The PDK used here is IHP SG13G2 with a modified .lib file: the timing, capacitance and power values were changed, while the .lef, .gds and wire RC files are unchanged. All results below are for the modified .lib, and differ from what the original PDK gives.

===== config.mk =====
export PLATFORM = ihp-sg13g2
export DESIGN_NAME = axi_io_serial_bridge
export DESIGN_NICKNAME = d
export VERILOG_FILES = /design/src/rtl/io_bridge_pkg.sv /design/src/rtl/byte_fifo.sv /design/src/rtl/axi_io_serial_bridge.sv
export SDC_FILE = /design/constraint.sdc
export NUM_CORES = 1
export LEC_CHECK = 0
export BUFFER_PORTS_ARGS = -buffer_cell sg13g2_buf_2
export CAP_MARGIN = 10
export CELL_PAD_IN_SITES_DETAIL_PLACEMENT = 0
export CELL_PAD_IN_SITES_GLOBAL_PLACEMENT = 2
export CORE_UTILIZATION = 33
export DETAILED_ROUTE_END_ITERATION = 10
export GPL_TIMING_DRIVEN = 0
export LIB_FILES = /design/modified/sg13g2_stdcell_typ_1p20V_25C.lib
export PLACE_DENSITY = 0.87
export SLEW_MARGIN = 5
export SYNTH_ARGS = -nofsm -noshare
export SYNTH_HDL_FRONTEND = slang
export SYNTH_SLANG_ARGS = --single-unit

===== constraint.sdc =====
create_clock -name clk -period 1.8 [get_ports clk]
set_input_delay 0.18 -clock clk [delete_from_list [all_inputs] [get_ports clk]]
set_output_delay 0.18 -clock clk [all_outputs]
set_load 0.01 [all_outputs]

===== src/rtl/io_bridge_pkg.sv =====
// Shared types and constants for the CPU IO port to serial byte-stream bridge.
package io_bridge_pkg;

    typedef enum logic [1:0] {W_IDLE, W_DATA, W_DRAIN, W_RESP} wstate_t;
    typedef enum logic {R_IDLE, R_DATA} rstate_t;

    localparam logic [1:0] RESP_OKAY     = 2'b00;
    localparam int         STAT_ADDR_BIT = 2;

endpackage


===== src/rtl/byte_fifo.sv =====
// First-word-fall-through FIFO; dout shows the head whenever the FIFO is not empty.
module byte_fifo #(
    parameter int DEPTH = 4,
    parameter int WIDTH = 8
) (
    input  logic                       clk,
    input  logic                       rst,
    input  logic                       push,
    input  logic [WIDTH-1:0]           din,
    input  logic                       pop,
    output logic [WIDTH-1:0]           dout,
    output logic                       empty,
    output logic                       full,
    output logic [$clog2(DEPTH+1)-1:0] count
);
    localparam int PW = $clog2(DEPTH);
    localparam int CW = $clog2(DEPTH + 1);

    logic [WIDTH-1:0] mem_q [DEPTH];
    logic [PW-1:0]    wr_ptr_q;
    logic [PW-1:0]    rd_ptr_q;
    logic [CW-1:0]    count_q;
    logic             do_push;
    logic             do_pop;

    // A full FIFO refuses pushes even when a pop frees a slot in the same cycle.
    assign do_push = push && !full;
    assign do_pop  = pop && !empty;
    assign empty   = (count_q == '0);
    assign full    = (count_q == CW'(DEPTH));
    assign dout    = mem_q[rd_ptr_q];
    assign count   = count_q;

    always_ff @(posedge clk or posedge rst) begin
        if (rst) begin
            wr_ptr_q <= '0;
            rd_ptr_q <= '0;
            count_q  <= '0;
        end else begin
            if (do_push) wr_ptr_q <= wr_ptr_q + 1'b1;
            if (do_pop)  rd_ptr_q <= rd_ptr_q + 1'b1;
            count_q <= count_q + CW'(do_push) - CW'(do_pop);
        end
    end

    always_ff @(posedge clk) begin
        if (do_push) mem_q[wr_ptr_q] <= din;
    end

endmodule


===== src/rtl/axi_io_serial_bridge.sv =====
// AXI4 byte-wide IO slave: write beats feed a one-deep TX buffer, reads return
// buffered RX bytes (araddr[2]=0) or a status byte (araddr[2]=1).
module axi_io_serial_bridge
    import io_bridge_pkg::*;
#(
    parameter int ID_WIDTH   = 4,
    parameter int ADDR_WIDTH = 32,
    parameter int RX_DEPTH   = 4
) (
    input  logic                  clk,
    input  logic                  rst,
    input  logic [ID_WIDTH-1:0]   s_io_awid,
    input  logic [ADDR_WIDTH-1:0] s_io_awaddr,
    input  logic [7:0]            s_io_awlen,
    input  logic                  s_io_awvalid,
    output logic                  s_io_awready,
    input  logic [7:0]            s_io_wdata,
    input  logic                  s_io_wlast,
    input  logic                  s_io_wvalid,
    output logic                  s_io_wready,
    output logic [ID_WIDTH-1:0]   s_io_bid,
    output logic [1:0]            s_io_bresp,
    output logic                  s_io_bvalid,
    input  logic                  s_io_bready,
    input  logic [ID_WIDTH-1:0]   s_io_arid,
    input  logic [ADDR_WIDTH-1:0] s_io_araddr,
    input  logic [7:0]            s_io_arlen,
    input  logic                  s_io_arvalid,
    output logic                  s_io_arready,
    output logic [ID_WIDTH-1:0]   s_io_rid,
    output logic [7:0]            s_io_rdata,
    output logic [1:0]            s_io_rresp,
    output logic                  s_io_rlast,
    output logic                  s_io_rvalid,
    input  logic                  s_io_rready,
    output logic [7:0]            tx_data,
    output logic                  tx_valid,
    input  logic                  tx_ready,
    input  logic [7:0]            rx_data,
    input  logic                  rx_valid,
    output logic                  rx_ready
);
    localparam int CW = $clog2(RX_DEPTH + 1);

    wstate_t               wstate_q, wstate_d;
    rstate_t               rstate_q, rstate_d;
    logic [ID_WIDTH-1:0]   bid_q, rid_q;
    logic                  stat_sel_q;
    logic [7:0]            rcnt_q;
    logic [7:0]            tx_data_q;
    logic                  tx_valid_q;
    logic                  aw_hs, w_hs, ar_hs, r_hs;
    logic                  fifo_empty, fifo_full;
    logic [7:0]            fifo_dout;
    logic [CW-1:0]         fifo_count;
    logic [7:0]            stat_byte;
    logic                  unused_inputs;

    assign unused_inputs = ^{s_io_awaddr, s_io_awlen,
                             s_io_araddr[ADDR_WIDTH-1:STAT_ADDR_BIT+1],
                             s_io_araddr[STAT_ADDR_BIT-1:0]};

    assign aw_hs = s_io_awvalid && s_io_awready;
    assign w_hs  = s_io_wvalid && s_io_wready;
    assign ar_hs = s_io_arvalid && s_io_arready;
    assign r_hs  = s_io_rvalid && s_io_rready;

    assign stat_byte = {6'(fifo_count), fifo_full, tx_valid_q};

    byte_fifo #(.DEPTH(RX_DEPTH), .WIDTH(8)) u_rx_fifo (
        .clk   (clk),
        .rst   (rst),
        .push  (rx_valid && rx_ready),
        .din   (rx_data),
        .pop   (r_hs && !stat_sel_q),
        .dout  (fifo_dout),
        .empty (fifo_empty),
        .full  (fifo_full),
        .count (fifo_count)
    );

    always_ff @(posedge clk or posedge rst) begin
        if (rst) begin
            wstate_q   <= W_IDLE;
            bid_q      <= '0;
            tx_data_q  <= '0;
            tx_valid_q <= 1'b0;
        end else begin
            wstate_q <= wstate_d;
            if (aw_hs) bid_q <= s_io_awid;
            if (w_hs) begin
                tx_data_q  <= s_io_wdata;
                tx_valid_q <= 1'b1;
            end else if (tx_ready) begin
                tx_valid_q <= 1'b0;
            end
        end
    end

    always_comb begin
        wstate_d = wstate_q;
        case (wstate_q)
            W_IDLE:  if (aw_hs) wstate_d = W_DATA;
            W_DATA:  if (w_hs && s_io_wlast) wstate_d = W_DRAIN;
            W_DRAIN: if (!tx_valid_q || tx_ready) wstate_d = W_RESP;
            W_RESP:  if (s_io_bready) wstate_d = W_IDLE;
            default: wstate_d = W_IDLE;
        endcase
    end

    always_comb begin
        s_io_awready = 1'b0;
        s_io_wready  = 1'b0;
        s_io_bvalid  = 1'b0;
        if (!rst) begin
            case (wstate_q)
                W_IDLE:  s_io_awready = 1'b1;
                W_DATA:  s_io_wready  = !tx_valid_q || tx_ready;
                W_RESP:  s_io_bvalid  = 1'b1;
                default: ;
            endcase
        end
    end

    always_ff @(posedge clk or posedge rst) begin
        if (rst) begin
            rstate_q   <= R_IDLE;
            rid_q      <= '0;
            stat_sel_q <= 1'b0;
            rcnt_q     <= '0;
        end else begin
            rstate_q <= rstate_d;
            if (ar_hs) begin
                rid_q      <= s_io_arid;
                stat_sel_q <= s_io_araddr[STAT_ADDR_BIT];
                rcnt_q     <= s_io_arlen;
            end else if (r_hs) begin
                rcnt_q <= rcnt_q - 8'd1;
            end
        end
    end

    always_comb begin
        rstate_d = rstate_q;
        case (rstate_q)
            R_IDLE:  if (ar_hs) rstate_d = R_DATA;
            R_DATA:  if (r_hs && s_io_rlast) rstate_d = R_IDLE;
            default: rstate_d = R_IDLE;
        endcase
    end

    // Status beats are always valid; data beats wait for the FIFO with no timeout.
    always_comb begin
        s_io_arready = 1'b0;
        s_io_rvalid  = 1'b0;
        s_io_rdata   = '0;
        s_io_rlast   = 1'b0;
        if (!rst) begin
            case (rstate_q)
                R_IDLE: s_io_arready = 1'b1;
                R_DATA: begin
                    s_io_rvalid = stat_sel_q || !fifo_empty;
                    s_io_rdata  = stat_sel_q ? stat_byte : fifo_dout;
                    s_io_rlast  = (rcnt_q == 8'd0);
                end
                default: ;
            endcase
        end
    end

    assign s_io_bid   = bid_q;
    assign s_io_bresp = RESP_OKAY;
    assign s_io_rid   = rid_q;
    assign s_io_rresp = RESP_OKAY;
    assign tx_data    = tx_data_q;
    assign tx_valid   = tx_valid_q;
    assign rx_ready   = !rst && !fifo_full;

endmodule


===== ihp-sg13g2_excerpts/config.mk =====
# Some lines of ihp-sg13g2/config.mk
# A value set with ?= is a default, which the design's own settings replace.
export DONT_USE_CELLS += \
sg13g2_lgcp_1 \
sg13g2_sighold \
sg13g2_slgcp_1 \
sg13g2_dfrbp_2
export MIN_ROUTING_LAYER    ?= Metal2
export MAX_ROUTING_LAYER    ?= Metal5

===== ihp-sg13g2_excerpts/tech.lef =====
# Some lines of ihp-sg13g2/lef/sg13g2_tech.lef
LAYER Metal2
  TYPE ROUTING ;
  DIRECTION VERTICAL ;
  PITCH 0.48 ;
  WIDTH 0.20 ;
END Metal2
LAYER Metal3
  TYPE ROUTING ;
  DIRECTION HORIZONTAL ;
  PITCH 0.42 ;
  WIDTH 0.20 ;
END Metal3
LAYER Metal4
  TYPE ROUTING ;
  DIRECTION VERTICAL ;
  PITCH 0.48 ;
  WIDTH 0.20 ;
END Metal4
LAYER Metal5
  TYPE ROUTING ;
  DIRECTION HORIZONTAL ;
  PITCH 0.42 ;
  WIDTH 0.20 ;
END Metal5
# Some lines of ihp-sg13g2/lef/sg13g2_stdcell.lef
SITE CoreSite
  CLASS CORE ;
  SIZE 0.48 BY 3.78 ;
END CoreSite

===== ihp-sg13g2_excerpts/setRC.tcl =====
# Some lines of ihp-sg13g2/setRC.tcl
# kohm/um and pF/um, for estimates until the routed wires are extracted.
set_layer_rc -layer Metal2 -resistance 2.53519E-03 -capacitance 1.69121E-04
set_layer_rc -layer Metal3 -resistance 1.54329E-03 -capacitance 1.82832E-04
set_layer_rc -layer Metal4 -resistance 6.31424E-04 -capacitance 1.66454E-04
set_layer_rc -layer Metal5 -resistance 6.84051E-04 -capacitance 8.57431E-05
set_wire_rc -signal -resistance 2.07259E-03 -capacitance 1.73072E-04
set_wire_rc -clock -resistance 2.48603E-03 -capacitance 1.44812E-04

===== ihp-sg13g2_excerpts/modified/cells.lib =====
/* Modified .lib (not the original IHP SG13G2 values) */
/* Excerpt of the modified library that the flow read. It holds, for a selection of cell families,
   the type with the most instances after synthesis (run 1). Some cells of the worst setup path
   after synthesis (run 1) are included. Some of that path's arcs have their delay table, with only
   the index points near the path's slews and loads. The other tables are samples, cut to their
   first index points. Other cells, attributes and tables are omitted. */
/* /design/modified/sg13g2_stdcell_typ_1p20V_25C.lib (modified) */
library (sg13g2_stdcell_typ_1p20V_25C) {
  delay_model : table_lookup;
  capacitive_load_unit (1,pf);
  leakage_power_unit : "1pW";
  time_unit : "1ns";
  voltage_unit : "1V";
  input_threshold_pct_fall : 50;
  input_threshold_pct_rise : 50;
  nom_voltage : 1.2;
  output_threshold_pct_fall : 50;
  output_threshold_pct_rise : 50;
  slew_lower_threshold_pct_fall : 20;
  slew_lower_threshold_pct_rise : 20;
  slew_upper_threshold_pct_fall : 80;
  slew_upper_threshold_pct_rise : 80;
  power_lut_template (POWER_7x7ds1) {
    variable_1 : input_transition_time;
    variable_2 : total_output_net_capacitance;
  }
  lu_table_template (TIMING_DELAY_7x7ds1) {
    variable_1 : input_net_transition;
    variable_2 : total_output_net_capacitance;
  }
  power_lut_template (passive_POWER_7x1ds1) {
    variable_1 : input_transition_time;
  }
  cell (sg13g2_a21oi_1) {
    area : 9.072;
    cell_leakage_power : 75.5548;
    pin (Y) {
      direction : "output";
      function : "!((A1*A2)+B1)";
      timing () {
        related_pin : "A1";
        timing_sense : negative_unate;
        timing_type : combinational;
        cell_rise (TIMING_DELAY_7x7ds1) {
          index_1 ("0.0186, 0.0966");
          index_2 ("0.001, 0.0234, 0.039");
          values ( \
            "0.032368, 0.123305, 0.185428", \
            "0.050127, 0.145702, 0.208117" \
          );
        }
      }
    }
    pin (A1) {
      direction : "input";
      capacitance : 0.00340573;
      rise_capacitance : 0.00337409;
      fall_capacitance : 0.00343737;
    }
    pin (A2) {
      direction : "input";
      capacitance : 0.00344592;
      rise_capacitance : 0.00349828;
      fall_capacitance : 0.00339357;
    }
    pin (B1) {
      direction : "input";
      capacitance : 0.00325247;
      rise_capacitance : 0.00333214;
      fall_capacitance : 0.0031728;
    }
  }
  cell (sg13g2_and2_1) {
    area : 9.072;
    cell_leakage_power : 96.327;
    pin (X) {
      direction : "output";
      function : "(A*B)";
      timing () {
        related_pin : "A";
        timing_sense : positive_unate;
        timing_type : combinational;
        cell_rise (TIMING_DELAY_7x7ds1) {
          index_1 ("0.0186, 0.0966, 0.174");
          index_2 ("0.001, 0.0234");
          values ( \
            "0.0430934, 0.0878033", \
            "0.0640167, 0.109359", \
            "0.0777472, 0.123627" \
          );
        }
      }
    }
    pin (A) {
      direction : "input";
      capacitance : 0.00226288;
      rise_capacitance : 0.00226449;
      fall_capacitance : 0.00226126;
    }
    pin (B) {
      direction : "input";
      capacitance : 0.00225715;
      rise_capacitance : 0.00230465;
      fall_capacitance : 0.00220964;
    }
  }
  cell (sg13g2_buf_4) {
    area : 14.5152;
    cell_leakage_power : 290.124;
    pin (X) {
      direction : "output";
      function : "A";
      timing () {
        related_pin : "A";
        timing_sense : positive_unate;
        timing_type : combinational;
        cell_rise (TIMING_DELAY_7x7ds1) {
          index_1 ("0.0186, 0.0966");
          index_2 ("0.001, 0.0936, 0.156");
          values ( \
            "0.0829094, 0.171372, 0.222878", \
            "0.131698, 0.221544, 0.272782" \
          );
        }
      }
    }
    pin (A) {
      direction : "input";
      capacitance : 0.0039613;
      rise_capacitance : 0.00412934;
      fall_capacitance : 0.00379327;
    }
  }
  cell (sg13g2_dfrbpq_1) {
    area : 48.9888;
    cell_leakage_power : 592.199;
    pin (Q) {
      direction : "output";
      function : "IQ";
      timing () {
        related_pin : "CLK";
        timing_sense : non_unate;
        timing_type : rising_edge;
        cell_rise (TIMING_DELAY_7x7ds1) {
          index_1 ("0.0186, 0.0966");
          index_2 ("0.001, 0.0234, 0.039");
          values ( \
            "0.132865, 0.188323, 0.225141", \
            "0.164801, 0.220747, 0.257664" \
          );
        }
      }
    }
    pin (CLK) {
      direction : "input";
      capacitance : 0.00290816;
      rise_capacitance : 0.00311782;
      fall_capacitance : 0.00266357;
      internal_power () {
        rise_power (passive_POWER_7x1ds1) {
          index_1 ("0.0186, 0.0966");
          values ( \
            "0.00806416, 0.00778216" \
          );
        }
      }
    }
    pin (D) {
      direction : "input";
      capacitance : 0.0014906;
      rise_capacitance : 0.00148001;
      fall_capacitance : 0.00150121;
    }
    pin (RESET_B) {
      direction : "input";
      capacitance : 0.00534099;
      rise_capacitance : 0.00535142;
      fall_capacitance : 0.0053323;
    }
    ff (IQ,IQN) {
      clear : "RESET_B'";
      clocked_on : "CLK";
      next_state : "D";
    }
  }
  cell (sg13g2_inv_1) {
    area : 5.4432;
    cell_leakage_power : 54.8128;
    pin (Y) {
      direction : "output";
      function : "!(A)";
      timing () {
        related_pin : "A";
        timing_sense : negative_unate;
        timing_type : combinational;
        cell_rise (TIMING_DELAY_7x7ds1) {
          index_1 ("0.0186, 0.0966");
          index_2 ("0.18, 0.3");
          values ( \
            "0.549263, 0.900462", \
            "0.597361, 0.947864" \
          );
        }
      }
    }
    pin (A) {
      direction : "input";
      capacitance : 0.00295347;
      rise_capacitance : 0.00300678;
      fall_capacitance : 0.00290018;
    }
  }
  cell (sg13g2_mux2_1) {
    area : 18.144;
    cell_leakage_power : 174.901;
    pin (X) {
      direction : "output";
      function : "(!S*A0)+(S*A1)";
      timing () {
        related_pin : "A0";
        timing_sense : positive_unate;
        timing_type : combinational;
        cell_rise (TIMING_DELAY_7x7ds1) {
          index_1 ("0.0186, 0.0966");
          index_2 ("0.001, 0.0234");
          values ( \
            "0.074652, 0.141382", \
            "0.108209, 0.175254" \
          );
        }
      }
      internal_power () {
        related_pin : "S";
        rise_power (POWER_7x7ds1) {
          index_1 ("0.0186, 0.0966, 0.174");
          index_2 ("0.001, 0.0234");
          values ( \
            "0.00980291, 0.010214", \
            "0.00970426, 0.0100945", \
            "0.00967057, 0.00998431" \
          );
        }
      }
    }
    pin (A0) {
      direction : "input";
      capacitance : 0.00325324;
      rise_capacitance : 0.00330292;
      fall_capacitance : 0.00320355;
    }
    pin (A1) {
      direction : "input";
      capacitance : 0.00337499;
      rise_capacitance : 0.00342447;
      fall_capacitance : 0.00332551;
    }
    pin (S) {
      direction : "input";
      capacitance : 0.00590886;
      rise_capacitance : 0.00596301;
      fall_capacitance : 0.00585472;
    }
  }
  cell (sg13g2_nand2_1) {
    area : 7.2576;
    cell_leakage_power : 56.8719;
    pin (Y) {
      direction : "output";
      function : "!(A*B)";
      timing () {
        related_pin : "B";
        timing_sense : negative_unate;
        timing_type : combinational;
        cell_fall (TIMING_DELAY_7x7ds1) {
          index_1 ("0.6408, 1.263");
          index_2 ("0.001, 0.0234, 0.039");
          values ( \
            "0.137735, 0.386208, 0.496834", \
            "0.178635, 0.525273, 0.670747" \
          );
        }
      }
    }
    pin (A) {
      direction : "input";
      capacitance : 0.00274163;
      rise_capacitance : 0.00278126;
      fall_capacitance : 0.00270201;
    }
    pin (B) {
      direction : "input";
      capacitance : 0.00282921;
      rise_capacitance : 0.00294123;
      fall_capacitance : 0.00271719;
    }
  }
  cell (sg13g2_nor2_1) {
    area : 7.2576;
    cell_leakage_power : 90.3866;
    pin (Y) {
      direction : "output";
      function : "!(A+B)";
      timing () {
        related_pin : "B";
        timing_sense : negative_unate;
        timing_type : combinational;
        cell_rise (TIMING_DELAY_7x7ds1) {
          index_1 ("0.0966, 0.174, 0.3294");
          index_2 ("0.001, 0.0234, 0.039");
          values ( \
            "0.0501537, 0.174742, 0.252308", \
            "0.0607798, 0.203346, 0.282019", \
            "0.0752815, 0.253585, 0.340391" \
          );
        }
      }
    }
    pin (A) {
      direction : "input";
      capacitance : 0.00273661;
      rise_capacitance : 0.00271096;
      fall_capacitance : 0.00276226;
    }
    pin (B) {
      direction : "input";
      capacitance : 0.00262715;
      rise_capacitance : 0.00269349;
      fall_capacitance : 0.00256081;
    }
  }
  cell (sg13g2_o21ai_1) {
    area : 9.072;
    cell_leakage_power : 96.2464;
    pin (Y) {
      direction : "output";
      function : "!((A1+A2)*B1)";
      timing () {
        related_pin : "A1";
        timing_sense : negative_unate;
        timing_type : combinational;
        cell_rise (TIMING_DELAY_7x7ds1) {
          index_1 ("0.0186, 0.0966, 0.174");
          index_2 ("0.001, 0.0234");
          values ( \
            "0.0608258, 0.203501", \
            "0.086767, 0.232989", \
            "0.103634, 0.258226" \
          );
        }
      }
    }
    pin (A1) {
      direction : "input";
      capacitance : 0.00401214;
      rise_capacitance : 0.00412237;
      fall_capacitance : 0.00390191;
    }
    pin (A2) {
      direction : "input";
      capacitance : 0.00397531;
      rise_capacitance : 0.00419777;
      fall_capacitance : 0.00375286;
    }
    pin (B1) {
      direction : "input";
      capacitance : 0.00381946;
      rise_capacitance : 0.00392655;
      fall_capacitance : 0.00371237;
    }
  }
  cell (sg13g2_or2_1) {
    area : 9.072;
    cell_leakage_power : 137.874;
    pin (X) {
      direction : "output";
      function : "(A+B)";
      timing () {
        related_pin : "A";
        timing_sense : positive_unate;
        timing_type : combinational;
        cell_rise (TIMING_DELAY_7x7ds1) {
          index_1 ("0.0186, 0.0966");
          index_2 ("0.001, 0.0234, 0.039");
          values ( \
            "0.0377657, 0.0819685, 0.111069", \
            "0.0626654, 0.107219, 0.136354" \
          );
        }
      }
    }
    pin (A) {
      direction : "input";
      capacitance : 0.00318469;
      rise_capacitance : 0.0031725;
      fall_capacitance : 0.00319687;
    }
    pin (B) {
      direction : "input";
      capacitance : 0.00296328;
      rise_capacitance : 0.00303016;
      fall_capacitance : 0.0028964;
    }
  }
  cell (sg13g2_tiehi) {
    area : 7.2576;
    cell_leakage_power : 54.5821;
    pin (L_HI) {
      direction : "output";
      function : "1";
    }
  }
  cell (sg13g2_xnor2_1) {
    area : 14.5152;
    cell_leakage_power : 235.668;
    pin (Y) {
      direction : "output";
      function : "!(A^B)";
      timing () {
        related_pin : "A";
        timing_sense : non_unate;
        timing_type : combinational;
        cell_rise (TIMING_DELAY_7x7ds1) {
          index_1 ("0.0186, 0.0966, 0.174");
          index_2 ("0.001, 0.0234");
          values ( \
            "0.0533082, 0.182687", \
            "0.080299, 0.214211", \
            "0.0970663, 0.24144" \
          );
        }
      }
      internal_power () {
        related_pin : "B";
        rise_power (POWER_7x7ds1) {
          index_1 ("0.0186, 0.0966, 0.174");
          index_2 ("0.001, 0.0234");
          values ( \
            "0.00620463, 0.00617885", \
            "0.00594163, 0.00606459", \
            "0.00594598, 0.00607547" \
          );
        }
      }
    }
    pin (A) {
      direction : "input";
      capacitance : 0.00719589;
      rise_capacitance : 0.00723837;
      fall_capacitance : 0.00715341;
    }
    pin (B) {
      direction : "input";
      capacitance : 0.00651304;
      rise_capacitance : 0.0065403;
      fall_capacitance : 0.00648577;
    }
  }
}

(results with the modified .lib)
# Word level (Yosys, flattened, before mapping)
# Memories as Yosys holds them, arrays and structs flattened.
# Cells that the tools add are included.
totals:
  word_cells: 79
  ramBits: 32
  register_bits: 36
  input_bits: 114
  memories: 1
mem_list:
  columns: ["name", "depth", "word_bits", "read_ports", "rd_clocked_by_memory_dff", "write_ports", "line", "source"]
  rows:
  - ["u_rx_fifo.mem_q", 4, 8, 1, 0, 1, "byte_fifo.sv:19", "logic [WIDTH-1:0] mem_q [DEPTH];"]
op_classes:
  addsub: 5
  muxes: 29
  eq_ne: 8
  n_bitwise: 1
  reduce_logical: 24
op_table:
  columns: ["cell", "count"]
  rows:
  - ["$mux W8", 5]
  - ["$mux W1", 18]
  - ["$logic_and A1 B1 Y1", 11]
  - ["$logic_not A8 Y1", 1]
  - ["$mux W2", 4]
  - ["$ne A2 B2 Y1 const B", 4]
  - ["$pmux W2 S4", 1]
  - ["$sub A8 B1 Y8 const B", 1]
  - ["$logic_not A1 Y1", 5]
  - ["$add A2 B1 Y2 const B", 2]
  - ["$eq A2 B2 Y1 const B", 2]
  - ["$reduce_and A4 Y1", 1]
  - ["$reduce_bool A2 Y1", 2]
  - ["$add A3 B1 Y3", 1]
  - ["$eq A3 B3 Y1 const B", 1]
  - ["$logic_not A3 Y1", 1]
  - ["$sub A3 B1 Y3", 1]
  - ["$eq A2 B1 Y1 const B", 1]
  - ["$logic_not A2 Y1", 1]
  - ["$logic_or A1 B1 Y1", 2]
  - ["$pmux W1 S2", 1]
  - ["$not A1 Y1", 1]

# Depth between registers and ports, before layout
# Gate-level depths: netlist (run 1).
logic_depth:
  depth_word: 9
  mapped_depth: 6

# Cells and area by module
# From an unflattened synthesis (run 1), not the netlist that was laid out.
unflattened:
  cells_unflattened: 276
  hier_area_um2: 6011.0
modules_own_cells:
  columns: ["mod", "n_inst", "area_each_um2", "cells_each"]
  rows:
  - ["byte_fifo", 1, 3360.3, 129]
  - ["axi_io_serial_bridge", 1, 2650.7, 147]

# Least setup slack after synthesis (run 1)
# OpenSTA, ideal clock, no wires.
synth_path:
  path_kind: "input -> output"
  start: "input port rst"
  end: "output port s_io_rdata[5]"
  t_arrival_ns: 1.371
  path_slack_ns: 0.249
  stages: 4
  path_buffers: 0
  cell_sequence: "inv_1 -> nand2_1 -> nor2_1 -> and2_1"
synth_via:
  elab_chain_cells: 1
synth_lines:
  columns: ["item", "line", "source"]
  rows:
  - ["start, declared", "axi_io_serial_bridge.sv:11", "input logic rst,"]
  - ["$mux W8", "axi_io_serial_bridge.sv:158", "if (!rst) begin"]
  - ["end, declared", "axi_io_serial_bridge.sv:31", "output logic [7:0] s_io_rdata,"]
# No other way between the ends.

# Worst setup path after layout (run 1)
layout_path:
  start: "register u_rx_fifo.rd_ptr_q[1]"
  end: "output port s_io_rdata[1]"
layout_via:
  elab_chain_cells: 4
layout_lines:
  columns: ["item", "line", "source"]
  rows:
  - ["start, declared", "byte_fifo.sv:21", "logic [PW-1:0] rd_ptr_q;"]
  - ["start signal, assigned", "byte_fifo.sv:41", "if (do_pop) rd_ptr_q <= rd_ptr_q + 1'b1;"]
  - ["$mem_v2 Z4 W8", null, null]
  - ["$mux W8", "axi_io_serial_bridge.sv:163", "s_io_rdata = stat_sel_q ? stat_byte : fifo_dout;"]
  - ["$mux W8", "axi_io_serial_bridge.sv:159", "case (rstate_q)"]
  - ["$mux W8", "axi_io_serial_bridge.sv:158", null]
# No other way between the ends.

# The excerpt's cells in the synthesized netlist (run 1)
synth_cells_by_type:
  columns: ["cell_type", "count", "area_um2"]
  rows:
  - ["dfrbpq_1", 68, 3331.2]
  - ["mux2_1", 50, 907.2]
  - ["a21oi_1", 16, 145.2]
  - ["nor2_1", 14, 101.6]
  - ["nand2_1", 13, 94.3]
  - ["xnor2_1", 11, 159.7]
  - ["buf_4", 7, 101.6]
  - ["inv_1", 7, 38.1]
  - ["o21ai_1", 6, 54.4]
  - ["and2_1", 5, 45.4]
  - ["or2_1", 2, 18.1]
  - ["tiehi", 1, 7.3]
  - ["types not in the excerpt (21)", 66, 939.9]
  - ["total", 266, 5944.0]

# Cell delays on the worst setup path before layout (run 1)
# OpenSTA, ideal clock, no wires.
synth_path_start:
  path_kind: "input -> output"
  input_arrival_ns: 0.1800
synth_path_arcs:
  columns: ["cell_type", "pins", "edge_in_out", "in_slew_ns", "fanout", "load_pF", "arc_delay_ns"]
  rows:
  - ["inv_1", "A -> Y", "fall -> rise", 0.0000, 38, 0.1979, 0.5902]
  - ["nand2_1", "B -> Y", "rise -> fall", 0.8494, 7, 0.0210, 0.4025]
  - ["nor2_1", "B -> Y", "fall -> rise", 0.2884, 3, 0.0068, 0.1151]
  - ["and2_1", "A -> X", "rise -> rise", 0.1001, 1, 0.0100, 0.0829]
synth_capture:
  t_arrival_ns: 1.3707
  required_time_ns: 1.6200
  path_slack_ns: 0.2493

(results with the modified .lib)
==> results.cfg, run 1 <==
[run_status]
status = complete, but fails checks
violations = fanout limit

[synth]
syn_inst = 266
synth_sequential_area_ratio_pct = 56.0
synth_cell_types = 33
avgSynthCellArea_um2 = 22.3
yosysWarnings = 1
synth_area_um2 = 5940
ys_seq_elements = 68

[grt]
grt_pass1_wl_mm = 18.3
grt.total_usage_pct = 5.76
grt_max_degree = 17
antenna_found_initial = 0
grt_pass1_vias = 2730
grt_overflow_total = 0

[route]
vias = 2398
drc = 0
routed_wl_mm = 11.4
drt_iter0_markers = 55
via_per_inst = 5.24
wire_per_inst_um = 24.9
dr.pass1.iters = 4
drtAntennaViolNets = 0

[clocking]
cts_buffers = 17
root_buffer = buf_4
cts_setup_buffers = 0
insertion_delay_ps = 410
clock-sinks = 68
tritoncts = done
cts_max_level = 4
clkTransAtPathRegs_ps = 40
clock_path_buffers = 2

[run]
maxCapViolCount = 0

[placed_design]
dp_cells = 393
post-place-ws_ps = 45.5
portBuffers = 74
dp_hpwl_mm = 8.58
gp_congestion = 0.457

[critical_path]
end_kind = output pin
startpoint_type = flip-flop
path_max_fanout = 8
required_ps = 1620
cp.arrival_ps = 1440
worst-setup-path-type = flip-flop to output pin

[pwr]
ir_drop_v = 0.00531
p_leak_nw = 619
p_per_area_nw_per_um2 = 644

[die]
die_w_um = 169
initial_utilization_pct = 33.5
fp.dieH_um = 169
rows = 35
taps = 0
die_area_um2 = 28600
core_area_um2 = 17700
io_pins = 150

[timing]
slew_violations = 0
timing.hold.ws_ps = 23.6
tightest_slew_ps = 342
fmax_mhz = 618
skew_ps = 6.34
slew_headroom_pct = 86.4
hold_viol_final = 0
tns_ps = 0
min_period_ps = 1620
drv_fanout = 1
fin_crit_sh_pct = 89.9
fin_ws_ps = 183
setup_violations = 0
rsz0062_at_grt = no

[cells_and_area]
layout_commonest_cell = buf_2
diodes = 0
finalCoreUtilization_pct = 45.5
final_nets = 562
final_cells = 458
drive_gt1_share_pct = 24.7
area_growth_pct = 35.5
layout_common_cells = 80 x buf_2, 68 x dfrbpq_1, 50 x mux2_1

[min_path]
min_path_type = primary input to flip-flop
-- synthesized netlist by cell type --
master	count	area, µm²
xnor2_1	11	160
tielo	1	7.26
and2_1	5	45.4
or2_1	2	18.1
or4_1	1	14.5
o21ai_1	6	54.4
nand2b_1	7	63.5
tiehi	1	7.26
buf_8	1	23.6
nor3_1	12	109
nand3_1	3	27.2
a21oi_2	1	14.5
nand3b_1	2	25.4
buf_1	6	43.5
a21o_1	2	25.4
nor2b_1	5	45.4
xor2_1	1	14.5
and3_1	2	25.4
inv_1	7	38.1
nand2_1	13	94.3
nor2_2	1	10.9
nor2_1	14	102
a21oi_1	16	145
mux2_1	50	907
nor4_2	4	87.1
nand4_1	1	10.9
mux4_1	8	305
dfrbpq_1	68	3330
buf_2	3	27.2
nand2b_2	1	14.5
buf_4	7	102
or3_1	1	12.7
nor4_1	3	32.7
-- critical path, cell delays in order, from the launching register on --
cell	delay, ps
dfrbpq_1	150
buf_2	100
buf_2	260
mux4_1	290
nand2b_1	60
a21oi_1	60
buf_2	110
-- final timing paths --
path | start | end | slack [ps] | cells past startpoint
setup / recovery | u_rx_fifo.rd_ptr_q[1] | s_io_rdata[1] | 180 | 6
hold / removal | tx_ready | tx_valid | 20 | 3
setup reg to reg | u_rx_fifo.count[0] | u_rx_fifo.mem_q[1][1] | 280 | 8
hold reg to reg | u_rx_fifo.mem_q[3][1] | u_rx_fifo.mem_q[3][1] | 280 | 1
max in group asynchronous | rst | rcnt_q[6] | 1180 | 4
min in group asynchronous | rst | u_rx_fifo.count[2] | 250 | 3
-- power by group --
group          switching [mW]  total (mW)  internal [mW]
Sequential              0.304        2.53           2.22
Combinational           0.712        1.69          0.976
Clock                   0.452       0.970          0.518
-- sequential cells by signal, summed over array words and instances, names as in the netlist, 2 cells and up --
| signal | cells |
|---|---|
| u_rx_fifo.count | 3 |
| u_rx_fifo.wr_ptr_q | 2 |
| s_io_rid | 4 |
| u_rx_fifo.rd_ptr_q | 2 |
| tx_data | 8 |
| rcnt_q | 8 |
| u_rx_fifo.mem_q | 32 |
| s_io_bid | 4 |
| wstate_q | 2 |
-- cell type report --
class / count / area (µm²)
fillers: 1046 / 9660
clock inverters: 12 / 65.3
tie cells: 36 / 261
multi-input cells: 172 / 2370
inverters: 7 / 38.1
repair buffers: 129 / 1400
plain buffers: 17 / 196
flip-flops and latches: 68 / 3330
clock buffers: 17 / 392
-- repair_timing --
action / 4_1_cts / 5_1_grt
resized for setup: 1 / 3
endpoints found under the hold margin: 56 / 1
hold buffers: 35 / 1
endpoints found under the setup margin: 4 / 6
-- per-layer routing --
layer | global-route usage (%) | wire length, µm
Metal2 | 14.3 | 6320
Metal3 | 9.27 | 5030
Metal4 | 0 | 72
Metal5 | 0 | 0
-- through the flow --
step,instance area (µm²),total power [mW]
2_1_floorplan,6190,3.68
3_3_place_gp,6860,4.14
3_5_place_dp,7000,4.22
4_1_cts,8030,5.25
5_1_grt,8050,5.54
6_report,8050,5.19
-- cell families after synthesis --
group | after synthesis | synth area share [%]
buffers and inverters | 24 | 3.94
DFF | 68 | 56.0
xor gates and xnor gates | 12 | 2.93
muxes | 58 | 20.4
other | 2 | 0.244
and+or+nand+nor | 77 | 12.4
AOI/OAI and AO/OA | 25 | 4.03
Note: power is estimated with default switching activity, not from simulation.
==> inputs of run 2 (changes only) <==
ABC_AREA = 1   (was default)
CORE_UTILIZATION = 31   (was 33)
SETUP_SLACK_MARGIN = 0.15   (was default)
(results with the modified .lib)
==> run 2 against run 1 <==
The flow still finishes with violations (fanout limit). Critical path depth unchanged. Critical endpoint unchanged. Largest cell class unchanged. Critical path type unchanged. Flip-flop and latch count unchanged. Hold slack improved by 43 ps. Utilization decreased by 2.1 points. Final cell count increased by 17%.
==> results.cfg, run 2 <==
[route]
drtAntennaViolNets = 0
routed_wl_mm = 12.6
wire_per_inst_um = 23.5
dr.pass1.iters = 4
via_per_inst = 5.28
vias = 2839
drt_iter0_markers = 136
drc = 0

[timing]
hold_viol_final = 0
slew_headroom_pct = 86.3
timing.hold.ws_ps = 67.0
fmax_mhz = 668
drv_fanout = 1
setup_violations = 0
skew_ps = 3.42
fin_crit_sh_pct = 83.2
slew_violations = 0
min_period_ps = 1500
fin_ws_ps = 302
tightest_slew_ps = 343
rsz0062_at_grt = no

[run_status]
violations = fanout limit
status = complete, but fails checks

[grt]
antenna_found_initial = 0
grt_overflow_total = 0
grt.total_usage_pct = 5.85
grt_pass1_vias = 3052
grt_pass1_wl_mm = 19.9
grt_max_degree = 17

[cells_and_area]
final_nets = 642
layout_commonest_cell = buf_2
final_cells = 538
area_growth_pct = 36.5
layout_common_cells = 79 x buf_2, 68 x dfrbpq_1, 49 x inv_1, 49 x a21oi_1, 46 x nor2_1
largest_register = u_rx_fifo.mem_q
fillers = 1168
largest_reg_flops = 32
diodes = 0
drive_gt1_share_pct = 22.7

[die]
initial_utilization_pct = 31.8
io_pins = 150
die_area_um2 = 30200
rows = 36
die_w_um = 174
taps = 0
fp.dieH_um = 174
core_area_um2 = 18800

[synth]
synth_area_um2 = 5980
synth_top_area_share_pct = 55.7
synth_cell_types = 30
synth_ff_type = dfrbpq_1
synth_most_common_cell = dfrbpq_1
ys_top_cells_by_count = 68 x dfrbpq_1, 49 x a21oi_1, 46 x nor2_1
synth_sequential_area_ratio_pct = 55.7
ys_seq_elements = 68
yosys.area.top_type = dfrbpq_1
syn_inst = 343
synth_area_leaders = dfrbpq_1 56%, mux2_1 9.1%, a21oi_1 7.4%
yosysWarnings = 1
avgSynthCellArea_um2 = 17.4

[clocking]
cts_max_level = 4
root_buffer = buf_4
clock_path_buffers = 2
cts_buffers = 17
clock-sinks = 68
insertion_delay_ps = 400
tritoncts = done
clkTransAtPathRegs_ps = 40

[placed_design]
gp_congestion = 0.519
dp_cells = 469
portBuffers = 74
dp_hpwl_mm = 9.47
post-place-ws_ps = -208

[pwr]
p_per_area_nw_per_um2 = 617
p_leak_nw = 670
ir_drop_v = 0.00982

[critical_path]
slowest_delay_ps = 160
end_kind = output pin
r2r_cells = 9
required_ps = 1620
cp.arrival_ps = 1320
cp_cell_sequence = buf_2 > buf_2 > buf_4 > a21oi_1 > a221oi_1 > buf_2
worst-setup-path-type = flip-flop to output pin
critPathMostFrequentCell = buf_2
path_max_fanout = 8
startpoint_type = flip-flop
cpMaxStageDelayCell = buf_2

[run]
maxCapViolCount = 0

[min_path]
holdPathStages = 4
min_path_type = primary input to flip-flop
[run 2: cell count changes after synthesis, moves of 7 or more]
cell	change
mux2_1	-20
nand2_1	+7
nor2_1	+32
o21ai_1	+17
a21oi_1	+33
mux4_1	-8
inv_1	+31
[run 2: cell type report]
type                       instances  area (µm²)  area share, %
sequential                        68        3330           40.8
multi-input combinational        215        2240           27.4
timing repair buffer             132        1460           17.9
clock buffer                      17         392           4.80
tie                               36         261           3.20
inverter                          40         230           2.82
buffer                            18         176           2.16
clock inverter                    12        65.3          0.801
[run 2: worst paths after layout]
kind / slack [ps] / from / to
setup / recovery: 300 / u_rx_fifo.rd_ptr_q[0] / s_io_rdata[1]
hold / removal: 70 / s_io_rready / rstate_q
setup reg to reg: 380 / u_rx_fifo.count[0] / u_rx_fifo.mem_q[1][6]
hold reg to reg: 250 / u_rx_fifo.mem_q[1][7] / u_rx_fifo.mem_q[1][7]
max in group asynchronous: 980 / rst / s_io_bid[1]
min in group asynchronous: 230 / rst / s_io_rid[1]
[run 2: logic make-up after synthesis]
| family | share of synthesized area, % |
|---|---|
| AND/OR/NAND/NOR | 13.3 |
| AO/OA/AOI/OAI | 13.4 |
| flip-flops | 55.7 |
| buffers and inverters | 6.68 |
| multiplexers | 9.44 |
| XOR/XNOR | 1.21 |
| other | 0.243 |
[run 2: critical path: cells and delay by family (launching register included)]
kind | cells | cell delay [ps]
flops | 1 | 150
buf+inv | 4 | 600
compound gates | 2 | 160
[run 2: where the power goes]
part           total [mW]  internal [mW]  switching (mW)
Sequential           2.45           2.20           0.256
Clock               0.971          0.517           0.454
Combinational        1.61          0.728           0.881
Total                5.03           3.44            1.59
[run 2: timing repair]
action / CTS / global route
setup endpoints to repair: 7 / 11
resized for setup: 4 / 8
hold buffers: 36 / 0
setup buffers: 0 / 4
pin swaps: 0 / 2
hold endpoints to repair: 58 / 0
[run 2: metal layers]
metal	up-vias	routed length, µm	global-route usage, %
Metal1	1547	-	-
Metal5	-	0	0
Metal3	33	5420	9.19
Metal4	0	290	0.0896
Metal2	1259	6930	14.8
[run 2: through the flow]
stage	instance area (µm²)	util [%]	power, mW	setup TNS [ps]
2_1_floorplan	6220	-	3.45	0
3_5_place_dp	7030	37.3	4.01	-960
3_3_place_gp	6890	36.7	3.93	0
5_1_grt	8160	43.4	5.40	0
6_report	8160	43.4	5.03	0
4_1_cts	8080	42.9	5.05	0
==> inputs of run 3 (changes only) <==
ABC_AREA = 0   (was 1)
CORE_UTILIZATION = 29   (was 31)
PLACE_DENSITY = 0.81   (was 0.87)
clock period = 1.2 ns   (was 1.8 ns; I/O delays follow)
(results with the modified .lib)
==> run 3 against run 2 <==
The run ends with fanout limit, setup timing unresolved. Power up 88%. Count of clock-buffer cells in the layout unchanged. First-iteration DRC count fell by 32%. Utilization rose by 2.8 points. Final area is 13% higher. Combinational power grew 98%. Non-clock buffer count increased by 19. Via count is 10% lower. Clock skew up 2.0 ps. Critical path type unchanged. Largest power group unchanged.
==> results.cfg, run 3 (synthesis results as in run 1) <==
[run_status]
status = complete, but fails checks
violations = fanout limit, setup timing

[route]
dr.pass1.iters = 4
via_per_inst = 5.31
drtAntennaViolNets = 0
wire_per_inst_um = 26.6
vias = 2553
wl_metal3_mm = 5.45
drt_iter0_markers = 93
routed_wl_mm = 12.8
metal2Wirelength_mm = 7.28
route.metal4.wl_um = 57
drc = 0

[timing]
tightest_slew_ps = 305
fin_crit_sh_pct = 107
drv_fanout = 1
fin_ws_ps = -83.0
slew_violations = 0
min_period_ps = 1280
fmax_mhz = 779
slew_headroom_pct = 87.8
skew_ps = 5.38
hold_viol_final = 0
setup_violations = 8
rsz0062_at_grt = yes
tns_ps = -415

[cells_and_area]
fillers = 1128
seqCellArea_um2 = 3340
final_nets = 585
drive_gt1_share_pct = 33.3
postLayoutCellArea_um2 = 9200
area_growth_pct = 54.7
layout_commonest_cell = buf_2
diodes = 0
largest_register = u_rx_fifo.mem_q
multi_input_area_um2 = 2480
layout_common_cells = 77 x buf_2, 61 x dfrbpq_1, 50 x mux2_1
largest_reg_flops = 32
finalCoreUtilization_pct = 46.1

[clocking]
cts_max_level = 4
root_buffer = buf_8
clkTransAtPathRegs_ps = 30
tritoncts = done
clock_path_buffers = 2
cts_buffers = 17
insertion_delay_ps = 360
clock-sinks = 68

[placed_design]
placed_area_um2 = 7000
gp_congestion = 0.466
dp_hpwl_mm = 8.88
portBuffers = 74
post-place-ws_ps = -441

[critical_path]
cp.arrival_ps = 1160
r2r-start = u_rx_fifo.count[0]
r2r_cells = 10
startpoint_type = flip-flop
cpMaxStageDelayCell = mux4_1
critPathBufInv = 3
cp_cell_sequence = buf_8 > buf_16 > mux4_1 > nand2b_1 > a21oi_2 > buf_2
worst-setup-path-type = flip-flop to output pin
crit_family = buffers and inverters
path_max_fanout = 7
r2r_setup_slack_ps = 0
r2r-end = u_rx_fifo.mem_q[0][1]
end_kind = output pin
required_ps = 1080
slowest_delay_ps = 200

[die]
die_area_um2 = 31700
io_pins = 150
initial_utilization_pct = 29.8
fp.dieH_um = 178
die_w_um = 178
rows = 37
taps = 0
core_area_um2 = 19900

[pwr]
p_leak_nw = 712
ir_drop_v = 0.0175
p_per_area_nw_per_um2 = 1030

[grt]
grt_max_degree = 17
grt_overflow_total = 0
grt_pass1_wl_mm = 19.9
grt_pass1_vias = 2858
antenna_found_initial = 0
grt.total_usage_pct = 5.65

[min_path]
holdPathStages = 4
worst_hold_startpoint = s_io_bready
min_path_type = primary input to flip-flop
holdPathEnd = wstate_q[1]

[run]
maxCapViolCount = 0
## run 3: changes by cell type in the layout (fill, tap and decap cells not counted), moves of 7 or more
cell / change
o21ai_1: -17
nor2_1: -33
mux2_1: +20
buf_16: +22
dfrbpq_1: -7
dfrbpq_2: +7
inv_1: -31
nand2_1: -10
a21oi_1: -36
mux4_1: +8
## run 3: layer usage
metal	GRT usage, %	part of all wire (%)
Metal2	14.1	57
Metal3	8.98	43
Metal4	0	0.45
Metal5	0	0
## run 3: what timing repair did
item,4_1_cts,5_1_grt
pin swaps,15,19
setup buffers,15,9
hold buffers,35,1
endpoints found under the setup margin,68,61
resized for setup,62,25
hold endpoints to repair,59,1
## run 3: how the worst max path moves through the flow
stage	start	to	cells past startpoint	slack (ps)
2_1_floorplan	rst	s_io_rdata[5]	4	180
3_3_place_gp	rst	s_io_rdata[5]	6	-540
3_5_place_dp	rst	s_io_rdata[7]	8	-440
4_1_cts	u_rx_fifo.rd_ptr_q[1]	s_io_rdata[4]	6	-130
5_1_grt	u_rx_fifo.rd_ptr_q[1]	s_io_rdata[4]	6	-180
6_report	u_rx_fifo.rd_ptr_q[1]	s_io_rdata[4]	6	-80
## run 3: final cells by class
type,instances,share of cell area (%)
multi-input cells,172,27.0
repair buffers,152,21.3
clock buffers,17,8.15
clock inverters,12,0.710
plain buffers,17,3.26
flip-flops and latches,68,36.4
tie cells,36,2.84
inverters,7,0.434
## run 3: worst register-to-register path: cells and delay by family (launching register included)
kind                   cells  stage delay (ps)
and+or+nand+nor            2              130
AOI/OAI and AO/OA          1               90
DFF                        1              160
muxes                      1              170
buffers and inverters      6              560
## run 3: where the power goes
group | internal [mW] | switching, mW | total (mW)
Sequential | 3.36 | 0.485 | 3.84
Combinational | 1.94 | 1.25 | 3.19
Clock | 1.51 | 0.890 | 2.40
Total | 6.81 | 2.62 | 9.44
## run 3: metrics by stage
| step | cells | power [mW] | hold WS [ps] |
|---|---|---|---|
| after global placement | 374 | 6.22 | 274 |
| after floorplan | 300 | 5.52 | 212 |
| after detailed placement | 393 | 6.34 | 275 |
| after global routing | 481 | 10.0 | 24.1 |
| final | 481 | 9.44 | 31.8 |
| after CTS | 471 | 9.30 | 0.820 |
